$ cat src/rtl/uart_tx_arbiter.sv
// Round-robin arbiter sharing one UART transmitter among NUM_REQ byte requesters.
// Grants one byte per frame, launches it, and tracks the UART busy handshake with a start timeout.
module uart_tx_arbiter #(
    parameter int unsigned DATA_WIDTH    = 8,
    parameter int unsigned NUM_REQ       = 4,
    parameter int unsigned START_TIMEOUT = 4
) (
    input  logic                            CLK,
    input  logic                            RST,
    input  logic [NUM_REQ-1:0]              REQ,
    input  logic [NUM_REQ*DATA_WIDTH-1:0]   REQ_DATA,
    output logic [NUM_REQ-1:0]              GNT,
    output logic [DATA_WIDTH-1:0]           TX_P_DATA,
    output logic                            TX_DATA_VALID,
    input  logic                            TX_BUSY,
    output logic [$clog2(NUM_REQ)-1:0]      CUR_ID,
    output logic                            ARB_BUSY,
    output logic                            TIMEOUT_ERR
);

    localparam int unsigned ID_W  = $clog2(NUM_REQ);
    localparam int unsigned CNT_W = $clog2(START_TIMEOUT + 1);

    typedef enum logic [1:0] {
        IDLE,
        SEND,
        WAIT_START,
        WAIT_END
    } state_e;

    state_e                 state_q, state_d;
    logic [DATA_WIDTH-1:0]  data_q, data_d;
    logic [ID_W-1:0]        cur_id_q, cur_id_d;
    logic [ID_W-1:0]        last_id_q, last_id_d;
    logic [CNT_W-1:0]       cnt_q, cnt_d;
    logic                   tx_valid_q, tx_valid_d;
    logic                   arb_busy_q, arb_busy_d;
    logic                   timeout_q, timeout_d;
    logic                   arb_en_q;
    logic [NUM_REQ-1:0]     gnt_c;

    logic                   win_found;
    logic [ID_W-1:0]        win_id;
    logic [ID_W-1:0]        cand;

    // Round-robin search starting just after the last served requester
    always_comb begin
        win_found = 1'b0;
        win_id    = '0;
        cand      = '0;
        for (int unsigned i = 0; i < NUM_REQ; i++) begin
            cand = ID_W'((32'(last_id_q) + 32'd1 + i) % NUM_REQ);
            if (!win_found && REQ[cand]) begin
                win_found = 1'b1;
                win_id    = cand;
            end
        end
    end

    // Next-state and output decode; GNT is the combinational capture strobe of the IDLE cycle
    always_comb begin
        state_d   = state_q;
        data_d    = data_q;
        cur_id_d  = cur_id_q;
        last_id_d = last_id_q;
        cnt_d     = '0;
        timeout_d = 1'b0;
        gnt_c     = '0;

        case (state_q)
            IDLE: begin
                if (arb_en_q && !TX_BUSY && win_found) begin
                    gnt_c[win_id] = 1'b1;
                    data_d        = REQ_DATA[32'(win_id)*DATA_WIDTH +: DATA_WIDTH];
                    cur_id_d      = win_id;
                    last_id_d     = win_id;
                    state_d       = SEND;
                end
            end
            SEND: begin
                state_d = WAIT_START;
            end
            WAIT_START: begin
                if (TX_BUSY) begin
                    state_d = WAIT_END;
                end else if (cnt_q + CNT_W'(1) == CNT_W'(START_TIMEOUT)) begin
                    timeout_d = 1'b1;
                    state_d   = IDLE;
                end else begin
                    cnt_d = cnt_q + CNT_W'(1);
                end
            end
            WAIT_END: begin
                if (!TX_BUSY) begin
                    state_d = IDLE;
                end
            end
            default: begin
                state_d = IDLE;
            end
        endcase

        tx_valid_d = (state_d == SEND);
        arb_busy_d = (state_d != IDLE);
    end

    // arb_en_q holds off arbitration until the first clock edge after reset release
    always_ff @(posedge CLK or negedge RST) begin
        if (!RST) begin
            state_q    <= IDLE;
            data_q     <= '0;
            cur_id_q   <= '0;
            last_id_q  <= ID_W'(NUM_REQ - 1);
            cnt_q      <= '0;
            tx_valid_q <= 1'b0;
            arb_busy_q <= 1'b0;
            timeout_q  <= 1'b0;
            arb_en_q   <= 1'b0;
        end else begin
            state_q    <= state_d;
            data_q     <= data_d;
            cur_id_q   <= cur_id_d;
            last_id_q  <= last_id_d;
            cnt_q      <= cnt_d;
            tx_valid_q <= tx_valid_d;
            arb_busy_q <= arb_busy_d;
            timeout_q  <= timeout_d;
            arb_en_q   <= 1'b1;
        end
    end

    assign GNT           = gnt_c;
    assign TX_P_DATA     = data_q;
    assign TX_DATA_VALID = tx_valid_q;
    assign CUR_ID        = cur_id_q;
    assign ARB_BUSY      = arb_busy_q;
    assign TIMEOUT_ERR   = timeout_q;

endmodule

$ cat config.mk
export PLATFORM = ihp-sg13g2
export DESIGN_NAME = uart_tx_arbiter
export DESIGN_NICKNAME = d
export VERILOG_FILES = /design/src/rtl/uart_tx_arbiter.sv
export SDC_FILE = /design/constraint.sdc
export NUM_CORES = 1
export LEC_CHECK = 0
export ABC_CLOCK_PERIOD_IN_PS = 3200
export BUFFER_PORTS_ARGS = -buffer_cell sg13g2_buf_4
export CORE_ASPECT_RATIO = 1.4
export CORE_MARGIN = 20
export CORE_UTILIZATION = 35
export CTS_BUF_LIST = sg13g2_buf_8
export CTS_CLUSTER_SIZE = 7
export DETAILED_ROUTE_END_ITERATION = 6
export GPL_TIMING_DRIVEN = 0
export PLACE_DENSITY = 0.61
export SLEW_MARGIN = 5
export SYNTH_ARGS = -nofsm -noshare
export SYNTH_HDL_FRONTEND = slang
export SYNTH_SLANG_ARGS = --single-unit
$ cat constraint.sdc
create_clock -name CLK -period 3.2 [get_ports CLK]
set_clock_uncertainty 0.05 [all_clocks]
set_input_delay 0.16 -clock CLK [delete_from_list [all_inputs] [get_ports CLK]]
set_output_delay 0.16 -clock CLK [all_outputs]
set_load 0.01 [all_outputs]
# ---- After elaboration in Yosys (flattened, before gate mapping)
# Index checks and enable logic that the tools add are counted.
# W data, S select, Z words.
dict set report classes {
  n_lt_le_gt_ge 6
  muxes 31
  n_reduce_logical 13
  eq_ne 5
  n_shift 1
  add_sub_neg 5
}
# op n
set op_table {}
lappend op_table {{$shiftx A32 B6 Y8} 1}
lappend op_table {{$mux W2} 8}
lappend op_table {{$lt A2 B3 Y1 const B} 5}
lappend op_table {{$mux W1} 12}
lappend op_table {{$mux W3} 3}
lappend op_table {{$bmux W1 S2} 4}
lappend op_table {{$mux W4} 2}
lappend op_table {{$pmux W2 S4} 1}
lappend op_table {{$logic_and A1 B1 Y1} 6}
lappend op_table {{$add A2 B1 Y2 const B} 2}
lappend op_table {{$add A2 B2 Y2 const B} 2}
lappend op_table {{$eq A2 B1 Y1 const B} 2}
lappend op_table {{$eq A2 B2 Y1 const B} 2}
lappend op_table {{$logic_not A1 Y1} 4}
lappend op_table {{$add A3 B1 Y3 const B} 1}
lappend op_table {{$eq A3 B3 Y1 const B} 1}
lappend op_table {{$demux W1 S2} 1}
lappend op_table {{$ge A2 B1 Y1 const B} 1}
lappend op_table {{$logic_not A2 Y1} 1}
lappend op_table {{$reduce_and A2 Y1} 1}
lappend op_table {{$reduce_bool A2 Y1} 1}
dict set report totals {
  wordCells 70
  input_bits 39
  register_bits 21
  output_inout_bits 17
}

# ---- Longest topological paths before layout
# Gate-level depths: netlist of the first run.
dict set report logic_depth {
  word_depth 19
  depth_mapped 8
  ltp_nobuf 5
}

# ---- Worst setup path before layout of the first run
# OpenSTA, ideal clock, no wires.
dict set report synth_path {
  kind {register -> output}
  startpoint {reg state_q[1]}
  endpoint {out GNT[0]}
  setup_slack_ns 2.122
  arrival_ns 0.868
  t_required_ns 2.990
  path_buffers 1
  path_stages_with_launch 7
  path_cell_list {dfrbpq_1 > nor2_1 > nand3b_1 > nor2_2 > nor2b_1 > buf_2 > and2_1}
}
dict set report synth_via {
  elab_chain_len 2
}
# element line_no
set synth_rtl {}
lappend synth_rtl {{from (decl)} 31} ;# state_e state_q, state_d;
lappend synth_rtl {{from (signal assigned)} 120} ;# state_q <= state_d;
lappend synth_rtl {{$logic_not A2 Y1} 70} ;# case (state_q)
lappend synth_rtl {{$mux W4} 70}
lappend synth_rtl {{to (decl)} 12} ;# output logic [NUM_REQ-1:0] GNT,
# No other way between the ends.

# ---- Final worst setup path of the first run
dict set report layout_path {
  startpoint {in REQ[0]}
  endpoint {out GNT[3]}
}
dict set report layout_via {
  elab_chain_len 18
  word_cells_on_any_way 30
  classes_between {order compare: 2; mux: 20; reduce/logical: 8}
}
# element line_no
set layout_rtl {}
lappend layout_rtl {{from (decl)} 10} ;# input logic [NUM_REQ-1:0] REQ,
lappend layout_rtl {{$bmux W1 S2} 53} ;# if (!win_found && REQ[cand]) begin
lappend layout_rtl {{$mux W1 (implied by the code)} 53}
lappend layout_rtl {{$mux W1} 53}
lappend layout_rtl {{$logic_not A1 Y1} 53}
lappend layout_rtl {{$logic_and A1 B1 Y1} 53}
lappend layout_rtl {{$mux W1} 53}
lappend layout_rtl {{$logic_not A1 Y1} 53}
lappend layout_rtl {{$logic_and A1 B1 Y1} 53}
lappend layout_rtl {{[... 2 more ...]} --}
lappend layout_rtl {{$logic_and A1 B1 Y1} 53}
lappend layout_rtl {{$mux W2} 53}
lappend layout_rtl {{$lt A2 B3 Y1 (implied by the code) / $ge A2 B1 Y1 (equally long branches)} 73} ;# gnt_c[win_id] = 1'b1;
lappend layout_rtl {{$logic_and A1 B1 Y1 (implied by the code)} 73}
lappend layout_rtl {{$mux W1 (implied by the code)} 73}
lappend layout_rtl {{$demux W1 S2} 73}
lappend layout_rtl {{$mux W4 *} 72} ;# if (arb_en_q && !TX_BUSY && win_found) begin
lappend layout_rtl {{$mux W4 *} 70}
# Mark *: on every way between the ends. The rest lies on a longest branch, timed or not. The select of a mux whose other input is x is not followed.

==> run summary, run 1 <==
In the finished design, the share of the clock period the worst path needs comes to 54.3%. Counting cells, the worst reg-to-reg path comes to 9. The height of the die came out at 132 um. The die area is 13900 um^2. The initial core utilization came out at 37.0%. TritonCTS built the clock tree. The largest fanout on the critical path is 8. The endpoint identified for the worst register-to-register timing path is TX_P_DATA[6]. The via density per instance came out at 5.49. The residual antenna-violating net count after detailed routing came out at 0.

The count of yosys warnings during synthesis is 1. The path class of the tightest hold or removal check is in -> reg. The clock buffer count from CTS came out at 5. Yosys attributes the largest share of cell area to sg13g2_dfrbpq_1 (49%), sg13g2_mux2_1 (8.6%), sg13g2_and2_1 (6.5%). Leaving out fill and tap cells, the most frequent cells in the layout are sg13g2_buf_4 (57), sg13g2_dfrbpq_1 (21), sg13g2_inv_1 (21), sg13g2_nor2_1 (18), sg13g2_and2_1 (15).

The longest clock path from root to sink contains 2 buffers. The number of I/O port buffers came out at 55. Compared with the post-synthesis result, the final layout area differs by 47.5%. The maximum number of pins on one net before global-route repair came out at 9.

The count of endpoints failing hold in the final timing report is 0. The max-cap check violation count came out at 0. The DRC marker count from the first detailed-route iteration is 21. The aggregate negative setup slack is 0 ps. For the worst setup path, the data arrival time is 1530 ps.

The final layout contains routed wiring with a total length of 5.20 mm. The critical path ends at GNT[3]. 56 I/O pins were placed. The number of vias after detailed routing came out at 1108.

After synthesis, flip-flops and latches occupy 49.0% of the total area. The power density of the placed cells came out at 333 nW/um^2. The global-route usage over all layers is 5.56%. For the pin with the worst max-slew slack, the measured transition is 245 ps. The number of max-fanout violations in the final report is 0. The post-synthesis cell type count came out at 24. The leakage power summed over all cells is 187 nW. The most used flip-flop cell after synthesis is sg13g2_dfrbpq_1. The cell area that synthesis handed to floorplanning was 2100 um^2.

The die width came out at 105 um. The peak ir drop on the vdd network is 3.07 mV. The highest attainable clock frequency is 575 MHz. The final critical path time including I/O delays and setup is 1740 ps.

Gates resized during post-CTS repair numbered 0. The most critical setup path has its startpoint at REQ[0]. The first-pass GRT wire length is 8.09 mm. The worst slew margin relative to its limit is 90.2%. The post-cts hold buffer count is 0.

The number of pins with negative max-slew slack in the final report is 0. The critical path is of the in -> out type. In this run the standard cell core region covers 5680 um^2. The number of nets in the finished design is 240. The flow ran to the end, and the final reports show no timing, DRC or antenna violations.

The final total power is 1.03 mW. The global route total overflow is 0. After synthesis the netlist holds a flip-flop and latch count of 21.

The worst-skew pair later-pin latency is 140 ps. The detailed-routing iteration count for the pre-antenna-repair pass came out at 4. The site row count came out at 23. The root cell of the clock tree is sg13g2_buf_8. Once the clock tree was built, the setup fixing pass inserted 0 buffers. The via count of the first global-routing pass came to 1243. The detailed-route wire length per cell came out at 25.7 um. The wire length on Metal2 came out at 2.74 mm. The number of sinks driven by the clock tree is 21. The data required time of the critical path is 2990 ps. The worst register-to-register path begins at last_id_q[0]. The length of routed Metal4 wiring came out at 43 um. The clock-pin slew on the worst setup and hold paths is 30 ps. Setup repair after global routing left no endpoint under its margin.

The most common cell after layout, fill and taps aside is sg13g2_buf_4. The minimum setup slack after placement is 1450 ps. The last weighted congestion value of the routability-driven placer came out at 0.569. The total nets after synthesis came out at 169. Summed over its instances, the top area cell type makes up 49.0% of the synthesized netlist area.

The number of DRC violations after detailed routing came out at 0. The half-perimeter wire length after placement is 4.41 mm. After synthesis, the mean cell area works out to 16.1 um^2. The number of inserted diodes came out at 0. The share of layout cells above drive strength 1 came out at 33.2%. The number of H-tree branching levels is 2. The launching element type of the critical path is an input port. STA classifies the critical path endpoint as an output pin. The initial antenna violation count is 0. The flop-to-flop setup slack came out at 1620 ps.

Setup violations remaining at the end of the flow were counted as 0. The final core utilization came out at 54.6%. The worst setup margin is 1460 ps. The cell count after synthesis is 130. The tap cell instance count is 0. The routed length on Metal3 came out at 2.41 mm. The biggest area consumer among synthesized cells is sg13g2_dfrbpq_1.
[layer usage]
metal / vias to the layer above / share of wire, % / track usage, %
Metal5: - / 0 / 0
Metal3: 7 / 46 / 9.41
Metal1: 600 / - / -
Metal2: 501 / 53 / 13.2
Metal4: 0 / 0.83 / 0
[cell families after synthesis]
kind of cell,count (synthesis),synth area share [%]
AOI/OAI and AO/OA,25,14.2
xor gates and xnor gates,1,0.692
muxes,10,8.64
other,1,0.346
and+or+nand+nor,47,19.0
DFF,21,49.0
buffers and inverters,25,8.13
[synthesized netlist by cell type, drive strengths merged (2+ instances only)]
cell,number
a21o,2
buf,7
nor2,19
or2,3
a221oi,9
dfrbpq,21
inv,18
o21ai,2
a21oi,4
and2,15
nand2,3
a22oi,8
nor2b,2
mux2,10
[critical path, cell delays in order]
cell and delay (ps):
sg13g2_buf_4 60, sg13g2_nor2_1 60, sg13g2_o21ai_1 60, sg13g2_buf_2 90, sg13g2_buf_1 150, sg13g2_nand3_1 70
sg13g2_buf_4 110, sg13g2_buf_1 210, sg13g2_buf_4 170, sg13g2_buf_1 170, sg13g2_and2_1 130, sg13g2_buf_4 90
[report_power, final]
group	internal [mW]	switching (mW)
registers	0.483	0.0396
logic	0.184	0.139
clock network	0.118	0.0682
[final cells by class]
class	instances	area (um^2)
clock inverter	3	16.3
inverter	18	98.0
clock buffer	5	118
buffer	7	72.6
multi-input combinational	83	893
fill	309	2580
timing repair buffer	64	864
sequential	21	1030
tie	1	7.26
[stage by stage]
step,area (um^2),instances,hold WS (ps)
after detailed placement,2960,194,228
after floorplan,2100,130,206
after CTS,3100,202,183
after global placement,2900,185,218
after global routing,3100,202,186
final,3100,202,187
[flip-flops by register name, summed over array words and instances (netlist names)]
register and count:
TX_P_DATA 8, arb_en_q 1, last_id_q 2, TX_DATA_VALID 1, cnt_q 3, ARB_BUSY 1, TIMEOUT_ERR 1, state_q 2
CUR_ID 2
[worst min-delay path by stage]
stage	start	endpoint	slack [ps]	depth (start not counted)
floorplan	RST	ARB_BUSY	210	0
global placement	cnt_q[0]	cnt_q[0]	220	1
detailed placement	cnt_q[0]	cnt_q[0]	230	1
CTS	TX_BUSY	state_q[0]	180	2
global route	TX_BUSY	state_q[0]	190	2
finish	TX_BUSY	state_q[0]	190	2
No activity file was read; power rests on OpenSTA's default activity.
==> inputs of run 2 (changes only) <==
--- a/config.mk
+++ b/config.mk
@@ -5,7 +5,7 @@
 export SDC_FILE = /design/constraint.sdc
 export NUM_CORES = 1
 export LEC_CHECK = 0
-export ABC_CLOCK_PERIOD_IN_PS = 3200
+export ABC_CLOCK_PERIOD_IN_PS = 1400
 export BUFFER_PORTS_ARGS = -buffer_cell sg13g2_buf_4
 export CORE_ASPECT_RATIO = 1.4
 export CORE_MARGIN = 20
@@ -14,7 +14,7 @@
 export CTS_CLUSTER_SIZE = 7
 export DETAILED_ROUTE_END_ITERATION = 6
 export GPL_TIMING_DRIVEN = 0
-export PLACE_DENSITY = 0.61
+export PLACE_DENSITY = 0.64
 export SLEW_MARGIN = 5
 export SYNTH_ARGS = -nofsm -noshare
 export SYNTH_HDL_FRONTEND = slang
==> constraint.sdc (replaced) <==
create_clock -name CLK -period 1.4 [get_ports CLK]
set_clock_uncertainty 0.05 [all_clocks]
set_input_delay 0.07 -clock CLK [delete_from_list [all_inputs] [get_ports CLK]]
set_output_delay 0.07 -clock CLK [all_outputs]
set_load 0.01 [all_outputs]
==> run 2 against run 1 <==
- non-clock buffer count is 5 higher
- cell area grew 2.6%
- power rose by 140%
- flip-flop and latch count stayed put
- sequential power grew 130%
- combinational power up 150%
- first-iteration DRC count increased to 3.2 times the previous value
- wire length up 6.9%
- hold slack lost 93 ps
- critical path type is now reg -> out
- largest power group unchanged
==> run summary, run 2 (synthesized netlist as in run 1, its figures left out) <==
The last weighted congestion value of the routability-driven placer came out at 0.594 (was 0.569). The site row count was 23 (unchanged). The transition at the pin with the smallest max-transition slack is 246 ps (was 245 ps). The via count of the first global-routing pass came out at 1177 (was 1243). The period utilization is 94.6%. The most common cell after layout, fill and taps aside is sg13g2_buf_4 (unchanged). The first-pass GRT wire length came out at 8.42 mm (was 8.09 mm).

The routed wire length is 5.56 mm (was 5.20 mm). The DRC marker count from the first detailed-route iteration came out at 67 (was 21). The largest fanout on the critical path came out at 8 (unchanged). The non-filler instance count after layout came out at 207 (was 202).

The number of H-tree branching levels is 2 (unchanged). The share of layout cells above drive strength 1 came to 35.7% (was 33.2%). The die width came out at 105 um (unchanged).

The number of pins with negative max-slew slack in the final report is 0 (unchanged). The classification of the worst setup path is reg -> out (was in -> out). The final total power is 2.44 mW (was 1.03 mW).

The detailed-route wire length per cell came out at 26.9 um (was 25.7 um). The worst-skew pair later-pin latency is 140 ps (about the same). The data required time of the critical path was 1280 ps (was 2990 ps). The number of I/O port buffers came out at 55 (unchanged). The detailed-routing iteration count for the pre-antenna-repair pass came out at 4 (unchanged). The highest attainable clock frequency came out at 755 MHz. The leakage power summed over all cells came out at 182 nW (was 187 nW). The count of endpoints failing hold in the final timing report came out at 0 (unchanged). For the finished layout, the period the worst path requires is 1320 ps. The class of the most critical hold timing path is in -> reg (unchanged). The global route total overflow came to 0 (unchanged). The height of the die came out at 132 um (unchanged). Highest-count cells in the layout ignoring fill and taps: sg13g2_buf_4 (60), sg13g2_inv_1 (21), sg13g2_dfrbpq_1 (19), sg13g2_nor2_1 (17), sg13g2_and2_1 (15) (was sg13g2_buf_4 (57), sg13g2_dfrbpq_1 (21), sg13g2_inv_1 (21), sg13g2_nor2_1 (18), sg13g2_and2_1 (15)). The root cell of the clock tree is sg13g2_buf_8 (unchanged). The power density of the placed cells is 766 nW/um^2 (was 333 nW/um^2). The residual antenna-violating net count after detailed routing is 0 (unchanged). The number of flip-flops under the largest register name came out at 8 (unchanged). The number of nets in the finished design is 245 (was 240). The number of max-fanout violations in the final report is 0 (unchanged). The clock-pin slew on the worst setup and hold paths is 30 ps (about the same). The clock buffer count from CTS came to 5 (unchanged). The worst slew margin relative to its limit came out at 90.2% (about the same). The via density per instance is 5.37 (was 5.49). The number of sinks driven by the clock tree was 21 (unchanged).

The number of vias after detailed routing came out at 1111 (was 1108). The arrival time reported for the critical path endpoint is 1200 ps (was 1530 ps). The total setup violations reported at the end of the flow is 0 (unchanged).

The die area is 13900 um^2 (unchanged). The initial core utilization came to 37.0% (unchanged). The final-layout worst hold slack was 94.5 ps (was 187 ps).

The flop-to-flop setup slack came out at 130 ps (was 1620 ps). The placed instance count is 194 (unchanged). The initial antenna violation count came out at 0 (unchanged). The number of inserted diodes is 0 (unchanged). Status: finished, final reports clean (unchanged).

The half-perimeter wire length after placement came out at 4.57 mm (was 4.41 mm). The number of DRC violations after detailed routing is 0 (unchanged). The global-route usage over all layers was 5.79% (was 5.56%). The final core utilization was 56.0% (was 54.6%). The top-level I/O count came out at 56 (unchanged). The peak ir drop on the vdd network came out at 5.16 mV (was 3.07 mV). The synthesis-to-finish area growth is 51.4% (was 47.5%). The core footprint is 5680 um^2 (unchanged). The tap cell instance count was 0 (unchanged). The max-cap check violation count came out at 0 (unchanged). The number of buffers on the longest clock path is 2 (unchanged).

The number of fill cells is 321 (was 309). The TritonCTS clock tree is built (unchanged). The maximum number of pins on one net before global-route repair came out at 9 (unchanged). The kind of capture point of the worst setup path was an output pin (unchanged). The launching element type of the critical path is a flip-flop (was input port).
[run 2: changes by cell type in the layout (fill, tap and decap cells not counted), sizes merged]
| cell | before | now |
|---|---|---|
| buf | 76 | 81 |
[run 2: path summary, 6_finish.rpt]
kind                                     end    startpoint  cells past startpoint
worst max register to register  TX_P_DATA[0]  last_id_q[0]                      9
worst max-delay path                  GNT[1]  last_id_q[0]                      9
worst min-delay path              state_q[0]       TX_BUSY                      2
min in group asynchronous         state_q[0]           RST                      2
max in group asynchronous          CUR_ID[1]           RST                      3
worst min register to register      cnt_q[0]      cnt_q[0]                      1
[run 2: worst max-delay path, cell delays in order, from the launching register on]
cell	delay (ps)
sg13g2_dfrbpq_2	200
sg13g2_and2_1	90
sg13g2_o21ai_1	130
sg13g2_nand3_1	130
sg13g2_buf_4	110
sg13g2_buf_8	90
sg13g2_buf_4	80
sg13g2_buf_4	90
sg13g2_and2_1	80
sg13g2_buf_4	70
[run 2: metrics by stage]
| step | setup TNS [ps] | instance area (um^2) | worst slack, ps |
|---|---|---|---|
| after floorplan | 0 | 2100 | 390 |
| after detailed placement | -2070 | 2960 | -287 |
| after CTS | 0 | 3140 | 12.2 |
| final | 0 | 3180 | 75.2 |
| after global placement | 0 | 2900 | 184 |
| after global routing | -0.0376 | 3180 | -0.0376 |
[run 2: metal layers]
layer   vias to the layer above  routed length, um  GRT usage (%)
Metal3                        8               2400           8.80
Metal2                      499               3090           14.9
Metal5                        -                  0              0
Metal4                        0                 68          0.207
Metal1                      604                  -              -
[run 2: repair_timing]
item                                    CTS  global route
hold endpoints to repair                  0             0
endpoints found under the setup margin   11            10
setup buffers                             3             2
gates resized for setup                   7             5
pin swaps                                 2             4
hold buffers                              0             0
[run 2: final cells by class]
type	instances	area [um^2]	share of cell area, %
timing repair buffer	69	938	29.5
sequential	21	1030	32.5
clock buffer	5	118	3.71
inverter	18	98.0	3.08
clock inverter	3	16.3	0.514
multi-input combinational	83	896	28.2
tie	1	7.26	0.228
buffer	7	72.6	2.28
[run 2: power breakdown]
part | total (mW) | internal [mW] | switching (mW)
clock | 0.433 | 0.270 | 0.163
sequential | 1.21 | 1.11 | 0.0964
combinational | 0.798 | 0.464 | 0.335
total | 2.44 | 1.84 | 0.594
==> inputs of run 3 (changes only) <==
--- a/config.mk
+++ b/config.mk
@@ -5,6 +5,7 @@
 export SDC_FILE = /design/constraint.sdc
 export NUM_CORES = 1
 export LEC_CHECK = 0
+export ABC_AREA = 1
 export ABC_CLOCK_PERIOD_IN_PS = 1400
 export BUFFER_PORTS_ARGS = -buffer_cell sg13g2_buf_4
 export CORE_ASPECT_RATIO = 1.4
@@ -14,7 +15,7 @@
 export CTS_CLUSTER_SIZE = 7
 export DETAILED_ROUTE_END_ITERATION = 6
 export GPL_TIMING_DRIVEN = 0
-export PLACE_DENSITY = 0.64
+export PLACE_DENSITY = 0.61
 export SLEW_MARGIN = 5
 export SYNTH_ARGS = -nofsm -noshare
 export SYNTH_HDL_FRONTEND = slang
==> run 3 against run 2 <==
- the flow now finishes with violations (negative setup slack)
- clock power is 1% lower
- via count rose by 30%
- worst setup slack worse by 150 ps
- die area is 14% higher
- non-clock buffer count up 12
- cell count rose by 35%
- combinational power grew to 3.1 times the previous value
- critical path type unchanged
- critical endpoint unchanged
- largest cell class is now multi-input combinational cells
- largest power group is now combinational cells
==> run summary, run 3 <==
The data required time of the critical path is 1280 ps (about the same). The placed instance count came to 253 (was 194). Highest-count cells in the layout ignoring fill and taps: sg13g2_buf_4 (56), sg13g2_nand3_1 (29), sg13g2_nor2b_1 (22) (was sg13g2_buf_4 (60), sg13g2_inv_1 (21), sg13g2_dfrbpq_1 (19), sg13g2_nor2_1 (17), sg13g2_and2_1 (15)).

The clock-pin slew on the worst setup and hold paths is 30 ps (about the same). The register area share after synthesis came to 40.4% (was 49.0%). The total setup violations reported at the end of the flow is 13 (was 0). The largest family of logic cells by synthesized area is simple AND/OR/NAND/NOR gates (unchanged). The global route total overflow came to 0 (unchanged).

The count of endpoints failing hold in the final timing report came out at 0 (unchanged). The most common cell after layout, fill and taps aside is sg13g2_buf_4 (unchanged). The number of inserted diodes came out at 0 (unchanged). The flop-to-flop setup slack is -40 ps (was 130 ps). The number of max-fanout violations in the final report is 0 (unchanged). The number of pins with negative max-slew slack in the final report is 0 (unchanged). The number of buffers on the longest clock path came out at 2 (unchanged). The count of yosys warnings during synthesis came out at 1 (unchanged). The minimum setup slack after placement came out at -485 ps (was -287 ps). The largest fanout on the critical path is 8 (unchanged).

The first-pass GRT wire length is 9.94 mm (was 8.42 mm). The post-synthesis cell type count came to 25 (was 24). The residual antenna-violating net count after detailed routing was 0 (unchanged). The worst setup margin came to -72.9 ps (was 75.2 ps). The average footprint of a synthesized cell came out at 13.5 um^2 (was 16.1 um^2). The peak ir drop on the vdd network is 31.1 mV (was 5.16 mV). The classification of the worst setup path was reg -> out (unchanged). Synth area leaders: sg13g2_dfrbpq_1 (40%), sg13g2_nand3_1 (10%), sg13g2_nand2_1 (9.1%) (was sg13g2_dfrbpq_1 (49%), sg13g2_mux2_1 (8.6%), sg13g2_and2_1 (6.5%)).

The number of vias after detailed routing is 1446 (was 1111). The detailed-route wire length per cell came out at 23.0 um (was 26.9 um). The last weighted congestion value of the routability-driven placer is 0.568 (was 0.594).

The cell count of the worst reg-to-reg path is 14 (was 9). The arrival time reported for the critical path endpoint is 1350 ps (was 1200 ps). The final critical path time including I/O delays and setup is 1470 ps (was 1320 ps). The highest attainable clock frequency is 679 MHz (was 755 MHz). The flip-flop cell with the highest count after synthesis is sg13g2_dfrbpq_1 (unchanged). The transition at the pin with the smallest max-transition slack is 243 ps (was 246 ps). The die area was 15800 um^2 (was 13900 um^2). The share of layout cells above drive strength 1 is 40.9% (was 35.7%). The tap cell instance count came out at 0 (unchanged). The global-route usage over all layers is 5.85% (was 5.79%).

The post-synthesis simple-gate area fraction is 46.3% (was 19.0%). The synthesized flop and latch total is 21 (unchanged). The routed wire length came out at 6.42 mm (was 5.56 mm). The final-layout worst hold slack came out at 93.7 ps (was 94.5 ps).

The period utilization is 105% (was 94.6%). The endpoint of the worst register-to-register path is TX_P_DATA[5] (was TX_P_DATA[0]). The multiplexer share of the synthesized area came out at 0% (was 8.64%). The worst min-delay path startpoint is TX_BUSY (unchanged).

The power density of the placed cells came to 1040 nW/um^2 (was 766 nW/um^2). The worst slew margin relative to its limit is 90.3% (was 90.2%). The top-level I/O count is 56 (unchanged). The number of nets in the finished design came to 317 (was 245). The via count of the first global-routing pass is 1539 (was 1177).

The cell count after synthesis was 189 (was 130). The area fraction in compound gates after synthesis came out at 3.21% (was 14.2%). The synthesis-to-finish area growth is 53.2% (was 51.4%). The initial core utilization is 37.7% (was 37.0%).

Top cells by count, synth: sg13g2_nand2_1 (32), sg13g2_nand3_1 (29), sg13g2_nor2_1 (22), sg13g2_nor2b_1 (22), sg13g2_dfrbpq_1 (21) (was sg13g2_dfrbpq_1 (21), sg13g2_inv_1 (18), sg13g2_nor2_1 (18)). The clock buffer count from CTS was 5 (unchanged). The worst reg2reg path startpoint is last_id_q[0] (unchanged). The max-cap check violation count is 0 (unchanged). The half-perimeter wire length after placement came out at 5.15 mm (was 4.57 mm). The DRC marker count from the first detailed-route iteration came out at 92 (was 67). The initial antenna violation count is 0 (unchanged). The maximum number of pins on one net before global-route repair came to 9 (unchanged). The number of sinks driven by the clock tree is 21 (unchanged). The non-filler instance count after layout is 279 (was 207). The final reports fail on negative setup slack. The number of DRC violations after detailed routing is 0 (unchanged). The root cell of the clock tree is sg13g2_buf_8 (unchanged). The worst hold path depth came out at 3 (was 2). The launching element type of the critical path is a flip-flop (unchanged). The biggest area consumer among synthesized cells is sg13g2_dfrbpq_1 (unchanged).

The post-synthesis share of cell area spent on xor and xnor gates came out at 1.14% (was 0.692%). The worst-skew pair later-pin latency is 140 ps (about the same). The class of the most critical hold timing path is in -> reg (unchanged).

The detailed-routing iteration count for the pre-antenna-repair pass is 4 (unchanged). The destination of the worst hold path was state_q[0] (unchanged). The die width is 112 um (was 105 um).

The leakage power summed over all cells came to 211 nW (was 182 nW). The kind of capture point of the worst setup path was an output pin (unchanged). The top-area cell type share of the netlist area came to 40.4% (was 49.0%). The height of the die is 141 um (was 132 um). The number of H-tree branching levels came to 2 (unchanged). The site row count is 25 (was 23).

The via density per instance came out at 5.18 (was 5.37). The number of I/O port buffers is 55 (unchanged). The core footprint is 6760 um^2 (was 5680 um^2). The most frequent cell after synthesis is sg13g2_nand2_1 (was sg13g2_dfrbpq_1). The cell area after synthesis is 2550 um^2 (was 2100 um^2). The number of flip-flops under the largest register name came to 8 (unchanged). Setup repair after global routing could not meet its margin everywhere. The total nets after synthesis is 228 (was 169). Status: complete, but fails checks (was finished, final reports clean).

The TritonCTS clock tree was built (unchanged).
-- run 3: cell types whose count changed after synthesis, sizes merged, moves of 4 or more --
cell | before | now
nand2 | 3 | 40
nand3 | 1 | 29
nor2b | 2 | 23
and2 | 15 | 0
mux2 | 10 | 0
nor2 | 19 | 29
a221oi | 9 | 0
a22oi | 8 | 0
nand2b | 1 | 9
inv | 18 | 14
nor3 | 1 | 5
-- run 3: cell type report --
class | instances | area, um^2
plain buffers | 5 | 83.5
clock buffers | 5 | 118
clock inverters | 3 | 16.3
fillers | 391 | 2860
inverters | 14 | 92.5
multi-input cells | 147 | 1360
flip-flops and latches | 21 | 1030
tie cells | 1 | 7.26
repair buffers | 83 | 1190
-- run 3: what timing repair did --
action	4_1_cts	5_1_grt
pin swaps	15	11
hold endpoints to repair	0	0
resized for setup	40	8
setup buffers	15	5
setup endpoints to repair	18	14
hold buffers	0	0
-- run 3: stage by stage --
step           power (mW)  TNS, ps  utilization, %  instance area, um^2
2_1_floorplan        2.42        0               -                 2550
5_1_grt              4.32    -2100            57.7                 3900
4_1_cts              3.95     -326            56.7                 3830
6_report             4.06     -536            57.7                 3900
3_3_place_gp         3.00     -490            49.5                 3340
3_5_place_dp         3.07    -7150            50.4                 3410
-- run 3: layer usage --
layer   vias up  wire, um  global-route usage, %
Metal4        0       157                      0
Metal2      619      3280                   14.2
Metal1      802         -                      -
Metal5        -         0                      0
Metal3       25      2980                   9.78
-- run 3: worst max-delay path by stage --
stage	slack (ps)	end	from
2_1_floorplan	130	TX_P_DATA[3]	last_id_q[0]
3_3_place_gp	-80	TX_P_DATA[2]	last_id_q[0]
3_5_place_dp	-480	TX_P_DATA[6]	last_id_q[0]
4_1_cts	-50	GNT[2]	last_id_q[0]
5_1_grt	-180	TX_P_DATA[3]	last_id_q[0]
6_report	-70	GNT[1]	last_id_q[0]
-- run 3: cells by family (layout without fill, tap and decap cells) --
kind of cell           after synthesis  after routing
AND/OR/NAND/NOR                    137            137
flip-flops                          21             21
buffers and inverters               20            110
AO/OA/AOI/OAI                        8              8
XOR/XNOR                             2              2
other                                1              1
-- run 3: critical path: stages (launching register included) --
cell and delay (ps):
sg13g2_dfrbpq_2 200, sg13g2_buf_16 90, sg13g2_buf_1 70, sg13g2_xor2_1 110, sg13g2_nand2_2 60, sg13g2_nand2_1 80
sg13g2_nand2_2 40, sg13g2_nand3_1 120, sg13g2_buf_8 110, sg13g2_buf_16 80, sg13g2_nor2_2 60, sg13g2_inv_2 40
sg13g2_nor2_2 70, sg13g2_buf_8 90
-- run 3: power by group --
part           internal [mW]  total (mW)  switching (mW)
clock network          0.270       0.428           0.158
logic                   1.28        2.44            1.16
registers               1.11        1.19          0.0878
total                   2.65        4.06            1.41
